**config.mk**
```make
export PLATFORM = asap7
export DESIGN_NAME = sdram_port_arbiter
export DESIGN_NICKNAME = d
export VERILOG_FILES = /design/src/rtl/sdram_port_arbiter.sv
export SDC_FILE = /design/constraint.sdc
export NUM_CORES = 1
export LEC_CHECK = 0
export ABC_AREA = 1
export BUFFER_PORTS_ARGS = -buffer_cell BUFx2_ASAP7_75t_R
export CORE_ASPECT_RATIO = 0.8
export CORE_MARGIN = 2
export CORE_UTILIZATION = 35
export CORNER = BC
export CTS_CLUSTER_DIAMETER = 8
export CTS_CLUSTER_SIZE = 25
export DETAILED_ROUTE_END_ITERATION = 16
export PLACE_DENSITY_LB_ADDON = 0.25
export SKIP_CTS_REPAIR_TIMING = 1
export SLEW_MARGIN = 5
export SYNTH_ARGS = -nofsm -noshare
export SYNTH_HDL_FRONTEND = slang
export SYNTH_SLANG_ARGS = --single-unit
```
**constraint.sdc**
```tcl
# times in ps, capacitances in fF
create_clock -name clk_clk -period 220 [get_ports clk_clk]
set_clock_uncertainty 5 [all_clocks]
set_input_delay 33 -clock clk_clk [delete_from_list [all_inputs] [get_ports clk_clk]]
set_output_delay 33 -clock clk_clk [all_outputs]
set_load 3 [all_outputs]
```
**src/rtl/sdram_port_arbiter.sv**
```systemverilog
// sdram_port_arbiter
// Shares one Avalon-MM SDRAM controller slave between two masters.
// Round-robin arbitration with a bounded burst lock, and an in-order ID FIFO
// that steers pipelined read data back to whichever master issued the read.
module sdram_port_arbiter #(
    parameter int  ADDR_W      = 24,
    parameter int  DATA_W      = 16,
    parameter int  MAX_PEND    = 8,
    parameter int  GRANT_BEATS = 4,
    localparam int BE_W        = DATA_W / 8
) (
    input  logic              clk_clk,
    input  logic              reset_reset,
    // master 0 (CPU data path)
    input  logic [ADDR_W-1:0] m0_address,
    input  logic              m0_read,
    input  logic              m0_write,
    input  logic [DATA_W-1:0] m0_writedata,
    input  logic [BE_W-1:0]   m0_byteenable,
    output logic              m0_waitrequest,
    output logic [DATA_W-1:0] m0_readdata,
    output logic              m0_readdatavalid,
    // master 1 (DMA / streaming client)
    input  logic [ADDR_W-1:0] m1_address,
    input  logic              m1_read,
    input  logic              m1_write,
    input  logic [DATA_W-1:0] m1_writedata,
    input  logic [BE_W-1:0]   m1_byteenable,
    output logic              m1_waitrequest,
    output logic [DATA_W-1:0] m1_readdata,
    output logic              m1_readdatavalid,
    // SDRAM controller slave
    output logic [ADDR_W-1:0] s_address,
    output logic              s_read,
    output logic              s_write,
    output logic [DATA_W-1:0] s_writedata,
    output logic [BE_W-1:0]   s_byteenable,
    input  logic              s_waitrequest,
    input  logic [DATA_W-1:0] s_readdata,
    input  logic              s_readdatavalid,
    // sticky protocol error
    output logic              err_unexp_rdv
);

    localparam int PW  = (MAX_PEND > 1) ? $clog2(MAX_PEND) : 1;
    localparam int BCW = (GRANT_BEATS > 1) ? $clog2(GRANT_BEATS) : 1;

    typedef enum logic [1:0] {
        ST_IDLE = 2'd0,
        ST_GNT0 = 2'd1,
        ST_GNT1 = 2'd2
    } state_t;

    state_t           r_state;
    state_t           w_state_next;
    logic             r_last_grant;
    logic [BCW-1:0]   r_beat_cnt;
    logic [BCW-1:0]   w_beat_cnt_next;

    // read-ID FIFO: one bit per outstanding read (which master issued it)
    logic             r_fifo_id [MAX_PEND];
    logic [PW-1:0]    r_wr_ptr;
    logic [PW-1:0]    r_rd_ptr;
    logic [PW:0]      r_count;
    logic             r_err;

    // per-master request vectors, indexed by master number
    logic [1:0]       w_m_read;
    logic [1:0]       w_m_write;
    logic [ADDR_W-1:0] w_m_address   [2];
    logic [DATA_W-1:0] w_m_writedata [2];
    logic [BE_W-1:0]   w_m_byteenable[2];
    logic [1:0]       w_req;
    logic [1:0]       w_wait;
    logic [1:0]       w_rdv;

    logic             w_granted;
    logic             w_gnt_id;
    logic             w_sel_read;
    logic             w_sel_write;
    logic             w_fifo_empty;
    logic             w_fifo_full;
    logic             w_rd_block;
    logic             w_s_read;
    logic             w_s_write;
    logic             w_wait_sel;
    logic             w_accept;
    logic             w_push;
    logic             w_pop;
    logic             w_head_id;
    logic             w_limit;

    assign w_m_read          = {m1_read, m0_read};
    assign w_m_write         = {m1_write, m0_write};
    assign w_m_address[0]    = m0_address;
    assign w_m_address[1]    = m1_address;
    assign w_m_writedata[0]  = m0_writedata;
    assign w_m_writedata[1]  = m1_writedata;
    assign w_m_byteenable[0] = m0_byteenable;
    assign w_m_byteenable[1] = m1_byteenable;

    assign w_granted    = (r_state != ST_IDLE);
    assign w_gnt_id     = (r_state == ST_GNT1);
    assign w_sel_read   = w_m_read[w_gnt_id];
    assign w_sel_write  = w_m_write[w_gnt_id];

    assign w_fifo_empty = (r_count == '0);
    assign w_fifo_full  = (r_count == (PW+1)'(MAX_PEND));
    assign w_head_id    = r_fifo_id[r_rd_ptr];

    // A read from the granted master is held off while every ID slot is in use.
    assign w_rd_block   = w_granted & w_sel_read & w_fifo_full;
    assign w_s_read     = w_granted & w_sel_read & ~w_fifo_full;
    assign w_s_write    = w_granted & w_sel_write;
    assign w_wait_sel   = s_waitrequest | w_rd_block;
    assign w_accept     = (w_s_read | w_s_write) & ~s_waitrequest;
    assign w_push       = w_accept & w_s_read;
    assign w_pop        = s_readdatavalid & ~w_fifo_empty;
    assign w_limit      = w_accept & (r_beat_cnt == BCW'(GRANT_BEATS - 1));

    generate
        for (genvar gi = 0; gi < 2; gi++) begin : g_master
            assign w_req[gi]  = w_m_read[gi] | w_m_write[gi];
            assign w_wait[gi] = ~w_granted | (w_gnt_id != 1'(gi)) | w_wait_sel;
            assign w_rdv[gi]  = w_pop & (w_head_id == 1'(gi));
        end
    endgenerate

    assign s_read           = w_s_read;
    assign s_write          = w_s_write;
    assign s_address        = w_m_address[w_gnt_id];
    assign s_writedata      = w_m_writedata[w_gnt_id];
    assign s_byteenable     = w_m_byteenable[w_gnt_id];

    assign m0_waitrequest   = w_wait[0];
    assign m1_waitrequest   = w_wait[1];
    assign m0_readdata      = s_readdata;
    assign m1_readdata      = s_readdata;
    assign m0_readdatavalid = w_rdv[0];
    assign m1_readdatavalid = w_rdv[1];
    assign err_unexp_rdv    = r_err;

    // Next grant and burst counter: round-robin, re-arbitrate on burst limit or idle owner.
    always_comb begin
        w_state_next    = r_state;
        w_beat_cnt_next = r_beat_cnt;
        case (r_state)
            ST_IDLE: begin
                w_beat_cnt_next = '0;
                if (w_req[0] & w_req[1]) begin
                    w_state_next = r_last_grant ? ST_GNT0 : ST_GNT1;
                end else if (w_req[0]) begin
                    w_state_next = ST_GNT0;
                end else if (w_req[1]) begin
                    w_state_next = ST_GNT1;
                end
            end
            ST_GNT0, ST_GNT1: begin
                if (w_limit | ~w_req[w_gnt_id]) begin
                    w_beat_cnt_next = '0;
                    if (w_req[~w_gnt_id]) begin
                        w_state_next = w_gnt_id ? ST_GNT0 : ST_GNT1;
                    end else if (w_limit & w_req[w_gnt_id]) begin
                        w_state_next = r_state;
                    end else begin
                        w_state_next = ST_IDLE;
                    end
                end else if (w_accept) begin
                    w_beat_cnt_next = r_beat_cnt + BCW'(1);
                end
            end
            default: begin
                w_state_next    = ST_IDLE;
                w_beat_cnt_next = '0;
            end
        endcase
    end

    // Grant state, burst counter and round-robin history.
    always_ff @(posedge clk_clk or posedge reset_reset) begin
        if (reset_reset) begin
            r_state      <= ST_IDLE;
            r_beat_cnt   <= '0;
            r_last_grant <= 1'b1;
        end else begin
            r_state    <= w_state_next;
            r_beat_cnt <= w_beat_cnt_next;
            if (w_state_next == ST_GNT0) begin
                r_last_grant <= 1'b0;
            end else if (w_state_next == ST_GNT1) begin
                r_last_grant <= 1'b1;
            end
        end
    end

    // ID FIFO pointers, occupancy and the sticky unexpected-data flag.
    always_ff @(posedge clk_clk or posedge reset_reset) begin
        if (reset_reset) begin
            r_wr_ptr <= '0;
            r_rd_ptr <= '0;
            r_count  <= '0;
            r_err    <= 1'b0;
        end else begin
            if (w_push) begin
                r_wr_ptr <= r_wr_ptr + PW'(1);
            end
            if (w_pop) begin
                r_rd_ptr <= r_rd_ptr + PW'(1);
            end
            case ({w_push, w_pop})
                2'b10:   r_count <= r_count + (PW+1)'(1);
                2'b01:   r_count <= r_count - (PW+1)'(1);
                default: r_count <= r_count;
            endcase
            if (s_readdatavalid & w_fifo_empty) begin
                r_err <= 1'b1;
            end
        end
    end

    // ID FIFO storage; contents are meaningless until written, so no reset.
    always_ff @(posedge clk_clk) begin
        if (w_push) begin
            r_fifo_id[r_wr_ptr] <= w_gnt_id;
        end
    end

endmodule

```
==> results of run 1 <==
==> through the flow <==
step | total power, mW | setup TNS (ps) | util | instances
2_1_floorplan | 1.364 | 0 | - | 321
4_1_cts | 1.717 | -1123 | 0.4829 | 490
6_report | 2.006 | -588.3 | 0.5325 | 518
3_5_place_dp | 1.629 | 0 | 0.4787 | 486
3_3_place_gp | 1.625 | 0 | 0.4787 | 486
5_1_grt | 2.079 | -895.7 | 0.5325 | 518
==> placed cells by master, fill, tap and decap left out, drive strengths merged, types with 8 or more instances in the layout <==
master	Yosys	routed
AND3	42	42
AO21	55	55
NOR2	22	22
BUF	49	183
XOR2	11	11
DFFASRHQN	16	16
OA21	11	11
TIEHI	1	16
INV	33	34
DFFHQN	8	8
NAND2	21	21
==> report_power, final <==
part / leakage (nW) / internal [mW] / total (mW) / switching (mW)
Combinational: 26.0 / 0.818 / 1.56 / 0.738
Clock: 0.277 / 0.0355 / 0.0908 / 0.0553
Sequential: 3.08 / 0.292 / 0.360 / 0.0675
Total: 29.4 / 1.15 / 2.01 / 0.860
==> worst max-delay path, delay by kind of cell (launching register included) <==
family | cells | cell delay [ps]
AOI/OAI and AO/OA | 3 | 49
DFF | 1 | 51
and+or+nand+nor | 2 | 25
buffers and inverters | 2 | 33
==> flip-flops by register name (all words and copies together) (netlist names) <==
name	flops
r_state	2
err_unexp_rdv	1
r_rd_ptr	3
r_fifo_id	8
r_beat_cnt	2
r_last_grant	1
r_wr_ptr	3
r_count	4
==> final cells by class <==
| type | instances | area [sq um] | share of cell area |
|---|---|---|---|
| clock inverter | 1 | 0.07290 | 0.001507 |
| multi-input combinational | 199 | 19.76 | 0.4084 |
| sequential | 24 | 8.398 | 0.1736 |
| tie | 16 | 0.6998 | 0.01447 |
| clock buffer | 3 | 0.3062 | 0.006329 |
| inverter | 33 | 1.575 | 0.03255 |
| timing repair buffer | 180 | 15.76 | 0.3258 |
| tap | 62 | 1.808 | 0.03737 |
==> per-layer routing <==
layer | vias up | share of wire
M3 | 231 | 0.40
M1 | 1262 | -
M5 | 17 | 0.15
M4 | 168 | 0.093
M7 | - | 0
M6 | 0 | 0.0037
M2 | 1621 | 0.35
==> final timing paths <==
kind / start / to / slack, ps / depth (start not counted)
setup / recovery: r_rd_ptr[0]$_DFFE_PP0P_ / m1_readdatavalid / -19 / 7
hold / removal: reset_reset / r_beat_cnt[1]$_DFFE_PP0P_ / 9 / 2
setup reg to reg: r_state[0]$_DFF_PP0_ / r_fifo_id[3]$_DFFE_PP_ / -1 / 11
hold reg to reg: r_fifo_id[0]$_DFFE_PP_ / r_fifo_id[0]$_DFFE_PP_ / 40 / 2
max in group asynchronous: reset_reset / r_last_grant$_DFFE_PP1P_ / 158 / 2
min in group clk_clk: s_readdatavalid / err_unexp_rdv$_DFFE_PP0P_ / 12 / 3
==> logic make-up (layout without fill, tap and decap cells) <==
logic type	after synthesis	after routing	share of synthesized area
other cells	1	16	0.001310
buf+inv	82	217	0.1572
xor+xnor	11	11	0.05415
compound gates	83	83	0.2376
flops	24	24	0.2515
simple gates	105	105	0.2983
==> impl_metrics.yaml, run 1 <==
layout:
  diodes: 0
  fillers: 510
  final_cell_area_sq_um: 48.38
  area_growth_pct: 44.89
  drive_above_1_share: 0.5000
  layout.nets: 565
setup_path:
  crit_chain: "BUFx3, AO21x1, AO21x1, NAND2x1, AO21x1, AND2x2, BUFx6f"
  required_ps: 182
  crit_top_cell: "AO21x1"
  cp-end-kind: "output port"
  arrival_ps: 201
  path_max_fanout: 5
  startpoint_type: "flop"
  cp_slowest_stage_delay_ps: 51
  worstSetupPathType: "reg -> out"
  slowest_stage: "DFFASRHQNx1"
floorplanning:
  initial_core_util: 0.3675
  io_pins: 189
  dieArea_sq_um: 190.0
  die_x_um: 14.92
  die_y_um: 12.74
  fp-row-count: 31
  coreArea_sq_um: 90.85
sta:
  period_share: 1.084
  fin_hold_ws_ps: 8.809
  fmax_ghz: 4.192
  worst_slack_ps: -18.53
  final_max_slew_viol_count: 0
  fin_crit_ps: 238.5
  finalHoldViolCount: 0
  worstMarginPinSlew_ps: 108.0
  rsz0062_at_grt: "yes"
  slew_headroom: 0.6625
  setup_violations: 49
placement:
  dp_hpwl_um: 861
  dpl_cell_area_sq_um: 43.49
  gp_congestion: 0.5414
  dp_worst_setup_slack_ps: 5.414
  io_buffer_count: 140
detailed_routing:
  drt_iter0_markers: 102
  wl_m4_um: 102
  avgRoutedWirePerCell_um: 2.108
  m3RoutedLength_um: 441
  drc: 0
  via_per_inst: 6.369
  ant_nets: 0
  vias: 3299
  wl_m2_um: 379
  wirelength_um: 1092
  drt_pass1_iterations: 2
global_routing:
  grt_pass1_vias: 2960
  top_usage_layer: "M2"
  grt_first_pass_wirelength_um: 1533
  use_m3: 0.1074
  grt_max_degree: 43
  track_usage: 0.06115
  m2_usage: 0.1184
  grt_overflow_total: 0
  gr-usage-m4: 0.02504
synth:
  synth_most_common_cell: "AO21x1"
  yosysWarnings: 1
  yosys-top-cells-area: "DFFASRHQNx1, AO21x1, AND3x1"
  synth_seq_cells: 24
  async_flop_share: 0.6667
  ys_seq_area_frac: 0.2515
  avgSynthCellArea_sq_um: 0.1091
  synth_cells: 306
  synth_common_cells: "AO21x1, BUFx2, AND3x1"
  synth_top_area_frac: 0.1817
  syn_area_sq_um: 33.39
  synth_largest_area_cell: "DFFASRHQNx1"
  synth_cell_types: 27
  synthFlopType: "DFFASRHQNx1"
clocking:
  cts-root-buf: "BUFx4"
  cts_made_buffers: 3
  cts.sinks: 24
  cts_tree: "built"
  path_clk_slew_ps: 21
  clk_path_buf_depth: 2
  clkLatencyLatePin_ps: 40
  htreeDepth: 1
power:
  ir_drop_uv: 10720
  p_leak_nw: 29.39
  pwr_density_cell_nw_per_um2: 41470
worst_hold_path:
  min_path_type: "in -> async"
status:
  status: "finished, violations left"
  violations: "setup timing"
job:
  maxCapViolCount: 0
(Power assumes the default switching activity.)
==> run 2, diff against run 1 <==
- CTS_BUF_LIST: not set -> BUFx8_ASAP7_75t_R
==> impl_metrics.yaml, run 2 (synthesis results as in run 1) <==
status:
  status: "finished, violations left"
  violations: "setup timing"
clocking:
  path_clk_slew_ps: 13
  cts.sinks: 24
  htreeDepth: 1
  cts_tree: "built"
  clk_path_buf_depth: 2
  cts-root-buf: "BUFx8"
  cts_made_buffers: 3
  clkLatencyLatePin_ps: 35
sta:
  setup_violations: 45
  fin_hold_ws_ps: 7.068
  slew_headroom: 0.6628
  fin_tns_setup_ps: -235.8
  period_share: 1.042
  fin_crit_ps: 229.2
  worst_slack_ps: -9.198
  final_max_slew_viol_count: 0
  fmax_ghz: 4.363
  worstMarginPinSlew_ps: 107.9
  finalHoldViolCount: 0
  rsz0062_at_grt: "yes"
setup_path:
  slowest_stage: "DFFASRHQNx1"
  path_max_fanout: 5
  worstSetupPathType: "reg -> out"
  timing.rr.start: "r_state[0]$_DFF_PP0_"
  reg2reg_depth: 11
  crit_start: "r_rd_ptr[0]$_DFFE_PP0P_"
  crit_chain: "BUFx3, AO21x1, AO21x1, NAND2x1, AO21x1, AND2x2, BUFx6f"
  critPathBufInv: 2
  cp-end-kind: "output port"
  r2r-end: "r_fifo_id[3]$_DFFE_PP_"
  cp_slowest_stage_delay_ps: 49
  arrival_ps: 191
  crit_top_cell: "AO21x1"
  regToRegSetupSlack_ps: -1
  required_ps: 182
  startpoint_type: "flop"
  crit_family: "compound AO/OA/AOI/OAI gates"
placement:
  io_buffer_count: 140
  dpl_cell_area_sq_um: 43.49
  dp_hpwl_um: 861
  gp_congestion: 0.5414
floorplanning:
  die_y_um: 12.74
  initial_core_util: 0.3675
  coreArea_sq_um: 90.85
  io_pins: 189
  die_x_um: 14.92
  fp-row-count: 31
  dieArea_sq_um: 190.0
layout:
  final_cell_mix: "BUFx2, BUFx3, AO21x1"
  final_cell_area_sq_um: 48.48
  final_common_cell: "BUFx2"
  largest-register: "r_fifo_id"
  layout.nets: 563
  area_growth_pct: 45.20
  top_regs: "r_fifo_id x8, r_count x4"
  diodes: 0
  largest_reg_flops: 8
  drive_above_1_share: 0.5000
power:
  switching_share: 0.4228
  net-switching-power_uw: 860.8
  pwr-share-seq: 0.178
  p_clk_frac: 0.060
  ir_drop_uv: 10770
  p_leak_nw: 29.55
  intPower_mw: 1.175
  p_comb_frac: 0.762
  pwr_density_cell_nw_per_um2: 41990
detailed_routing:
  wirelength_um: 1086
  drt_pass1_iterations: 2
  drc: 0
  via_per_inst: 6.329
  vias: 3266
  avgRoutedWirePerCell_um: 2.105
  ant_nets: 0
  drt_iter0_markers: 91
global_routing:
  grt_first_pass_wirelength_um: 1535
  grt_max_degree: 43
  grt_overflow_total: 0
  grt_pass1_vias: 2960
  track_usage: 0.06130
worst_hold_path:
  hold_start: "s_readdatavalid"
  min_path_type: "in -> reg"
  hold_depth: 2
  hold_end: "err_unexp_rdv$_DFFE_PP0P_"
job:
  maxCapViolCount: 0
-- run 2: changes by cell type in the layout (fill, tap and decap cells not counted), sizes merged --
cell / before / now
BUF: 183 / 181
-- run 2: cell type report --
cell class / instances / area (sq um)
fill: 509 / 42.37
multi-input combinational: 199 / 19.76
timing repair buffer: 178 / 15.63
sequential: 24 / 8.398
tap: 62 / 1.808
inverter: 33 / 1.589
tie: 16 / 0.6998
clock buffer: 3 / 0.5249
clock inverter: 1 / 0.07290
-- run 2: stage by stage --
stage	instances	utilization	total power, mW	setup slack (ps)
2_1_floorplan	321	-	1.364	6.585
3_3_place_gp	486	0.4787	1.625	7.797
3_5_place_dp	486	0.4787	1.629	5.414
4_1_cts	490	0.4853	1.749	-20.32
5_1_grt	516	0.5336	2.110	-15.63
6_report	516	0.5336	2.036	-9.198
-- run 2: power groups by stage --
stage / logic (mW) / clock network [mW] / registers (mW)
floorplan: 1.00 / 0 / 0.362
detailed placement: 1.27 / 0 / 0.362
CTS: 1.27 / 0.123 / 0.357
global route: 1.62 / 0.127 / 0.368
global placement: 1.26 / 0 / 0.362
finish: 1.55 / 0.121 / 0.363
-- run 2: how the worst max path moves through the flow --
stage                                   to  slack, ps  cells after the start
CTS                        s_writedata[12]        -20                      5
global route              m1_readdatavalid        -16                      7
finish                    m1_readdatavalid         -9                      7
detailed placement  r_fifo_id[3]$_DFFE_PP_          5                     11
floorplan           r_count[3]$_DFFE_PP0P_          7                     10
global placement    r_fifo_id[3]$_DFFE_PP_          8                     11
-- run 2: metal layers --
layer | wire, um | part of all wire | up-vias | track usage
M2 | 376 | 0.35 | 1587 | 0.1186
M3 | 439 | 0.40 | 234 | 0.1074
M6 | 4 | 0.0037 | 0 | 0.002843
M1 | - | - | 1258 | -
M5 | 162 | 0.15 | 17 | 0.05174
M7 | 0 | 0 | - | 0
M4 | 103 | 0.095 | 170 | 0.02504
==> run 3, diff against run 2 <==
- CELL_PAD_IN_SITES_DETAIL_PLACEMENT: not set -> 0
- CELL_PAD_IN_SITES_GLOBAL_PLACEMENT: not set -> 1
- CORE_UTILIZATION: 35 -> 30
==> impl_metrics.yaml, run 3 (synthesis results as in run 1) <==
status:
  status: "finished, violations left"
  violations: "setup timing"
sta:
  slew_headroom: 0.8626
  setup_violations: 16
  final_max_slew_viol_count: 0
  fmax_ghz: 4.311
  fin_crit_ps: 232.0
  fin_tns_setup_ps: -28.93
  worst_slack_ps: -11.95
  fin_hold_ws_ps: 6.113
  rsz0062_at_grt: "yes"
  finalHoldViolCount: 0
  worstMarginPinSlew_ps: 43.97
  period_share: 1.054
layout:
  largest-register: "r_fifo_id"
  top_regs: "r_fifo_id x8, r_count x4"
  final_common_cell: "BUFx2"
  largest_reg_flops: 8
  layout.nets: 563
  fin_cells: 522
  diodes: 0
  final_cell_mix: "BUFx2, BUFx3, AO21x1"
  drive_above_1_share: 0.4978
  area_growth_pct: 46.94
setup_path:
  required_ps: 182
  startpoint_type: "flop"
  crit_top_cell: "OA21x2"
  cp-end-kind: "output port"
  arrival_ps: 194
  path_max_fanout: 4
  cp_slowest_stage_delay_ps: 51
  slowest_stage: "DFFASRHQNx1"
  worstSetupPathType: "reg -> out"
  crit_chain: "INVx2, OA21x2, OA21x2, OA21x2, AO21x1, AND2x2, BUFx6f"
global_routing:
  grt_pass1_vias: 2811
  grt_overflow_total: 0
  grt_first_pass_wirelength_um: 1544
  grt_max_degree: 45
  track_usage: 0.05626
detailed_routing:
  vias: 3300
  wl_m4_um: 135
  ant_nets: 0
  drt_iter0_markers: 58
  drc: 0
  m3RoutedLength_um: 445
  avgRoutedWirePerCell_um: 2.180
  via_per_inst: 6.322
  wl_m2_um: 418
  wirelength_um: 1138
  drt_pass1_iterations: 4
power:
  pwr_density_cell_nw_per_um2: 42050
  total_power_mw: 2.063
  ir_drop_uv: 8701
  p_leak_nw: 30.12
floorplanning:
  die_y_um: 13.44
  initial_core_util: 0.3104
  fp-row-count: 34
  io_pins: 189
  dieArea_sq_um: 212.2
  die_x_um: 15.79
  coreArea_sq_um: 107.6
clocking:
  path_clk_slew_ps: 14
  cts-root-buf: "BUFx8"
  cts_made_buffers: 3
  cts.sinks: 24
  htreeDepth: 1
  clkLatencyLatePin_ps: 35
  clk_path_buf_depth: 2
  cts_tree: "built"
placement:
  dp_hpwl_um: 876.4
  io_buffer_count: 140
  gp_congestion: 0.5511
  dp_worst_setup_slack_ps: 10.35
  post-place-cells: 491
job:
  maxCapViolCount: 0
worst_hold_path:
  min_path_type: "in -> reg"
[run 3: cell types whose count changed in the layout (fill, tap and decap cells not counted)]
| cell | previous run | this run |
|---|---|---|
| BUFx2 | 99 | 94 |
| INVx4 | 0 | 1 |
| BUFx6f | 11 | 13 |
| BUFx10 | 1 | 0 |
| BUFx12f | 4 | 6 |
| INVx2 | 8 | 7 |
| BUFx4 | 1 | 0 |
| INVx1 | 24 | 25 |
| BUFx3 | 61 | 64 |
| INVx3 | 2 | 1 |
[run 3: through the flow]
| step | cell area [sq um] | util |
|---|---|---|
| 2_1_floorplan | 34.04 | - |
| 3_3_place_gp | 43.70 | 0.4062 |
| 5_1_grt | 49.06 | 0.4561 |
| 6_report | 49.06 | 0.4561 |
| 4_1_cts | 44.29 | 0.4118 |
| 3_5_place_dp | 43.70 | 0.4062 |
[run 3: area by class of cell]
class,instances,area [sq um]
Sequential cell,24,8.398
Tie cell,16,0.6998
Inverter,33,1.589
Clock buffer,3,0.5249
Timing Repair Buffer,178,16.04
Multi-Input combinational cell,199,19.76
Clock inverter,1,0.07290
Fill cell,558,58.51
Tap cell,68,1.983
[run 3: final timing paths]
kind / end / slack [ps] / startpoint / cells past startpoint
setup / recovery: m1_readdatavalid / -12 / r_rd_ptr[0]$_DFFE_PP0P_ / 7
hold / removal: err_unexp_rdv$_DFFE_PP0P_ / 6 / s_readdatavalid / 2
setup reg to reg: r_fifo_id[6]$_DFFE_PP_ / 3 / r_state[0]$_DFF_PP0_ / 11
hold reg to reg: r_fifo_id[0]$_DFFE_PP_ / 41 / r_fifo_id[0]$_DFFE_PP_ / 2
max in group asynchronous: r_last_grant$_DFFE_PP1P_ / 177 / reset_reset / 3
min in group asynchronous: r_count[2]$_DFFE_PP0P_ / 9 / reset_reset / 3
[run 3: worst max-delay path: cells and delay by family (launching register included)]
| family | cells | cell delay (ps) |
|---|---|---|
| buf+inv | 2 | 26 |
| simple gates | 1 | 18 |
| compound gates | 4 | 63 |
| flops | 1 | 51 |
[run 3: layer usage]
layer,vias up,global-route usage,share of wire
M3,249,0.09781,0.39
M4,135,0.02519,0.12
M2,1637,0.1183,0.37
M7,-,0,0
M6,0,0.001734,0.0018
M5,20,0.03630,0.12
M1,1259,-,-
[run 3: power by group]
part / internal, mW / total (mW) / switching [mW]
Clock: 0.0645 / 0.122 / 0.0574
Sequential: 0.293 / 0.361 / 0.0679
Combinational: 0.832 / 1.58 / 0.748
Total: 1.19 / 2.06 / 0.873
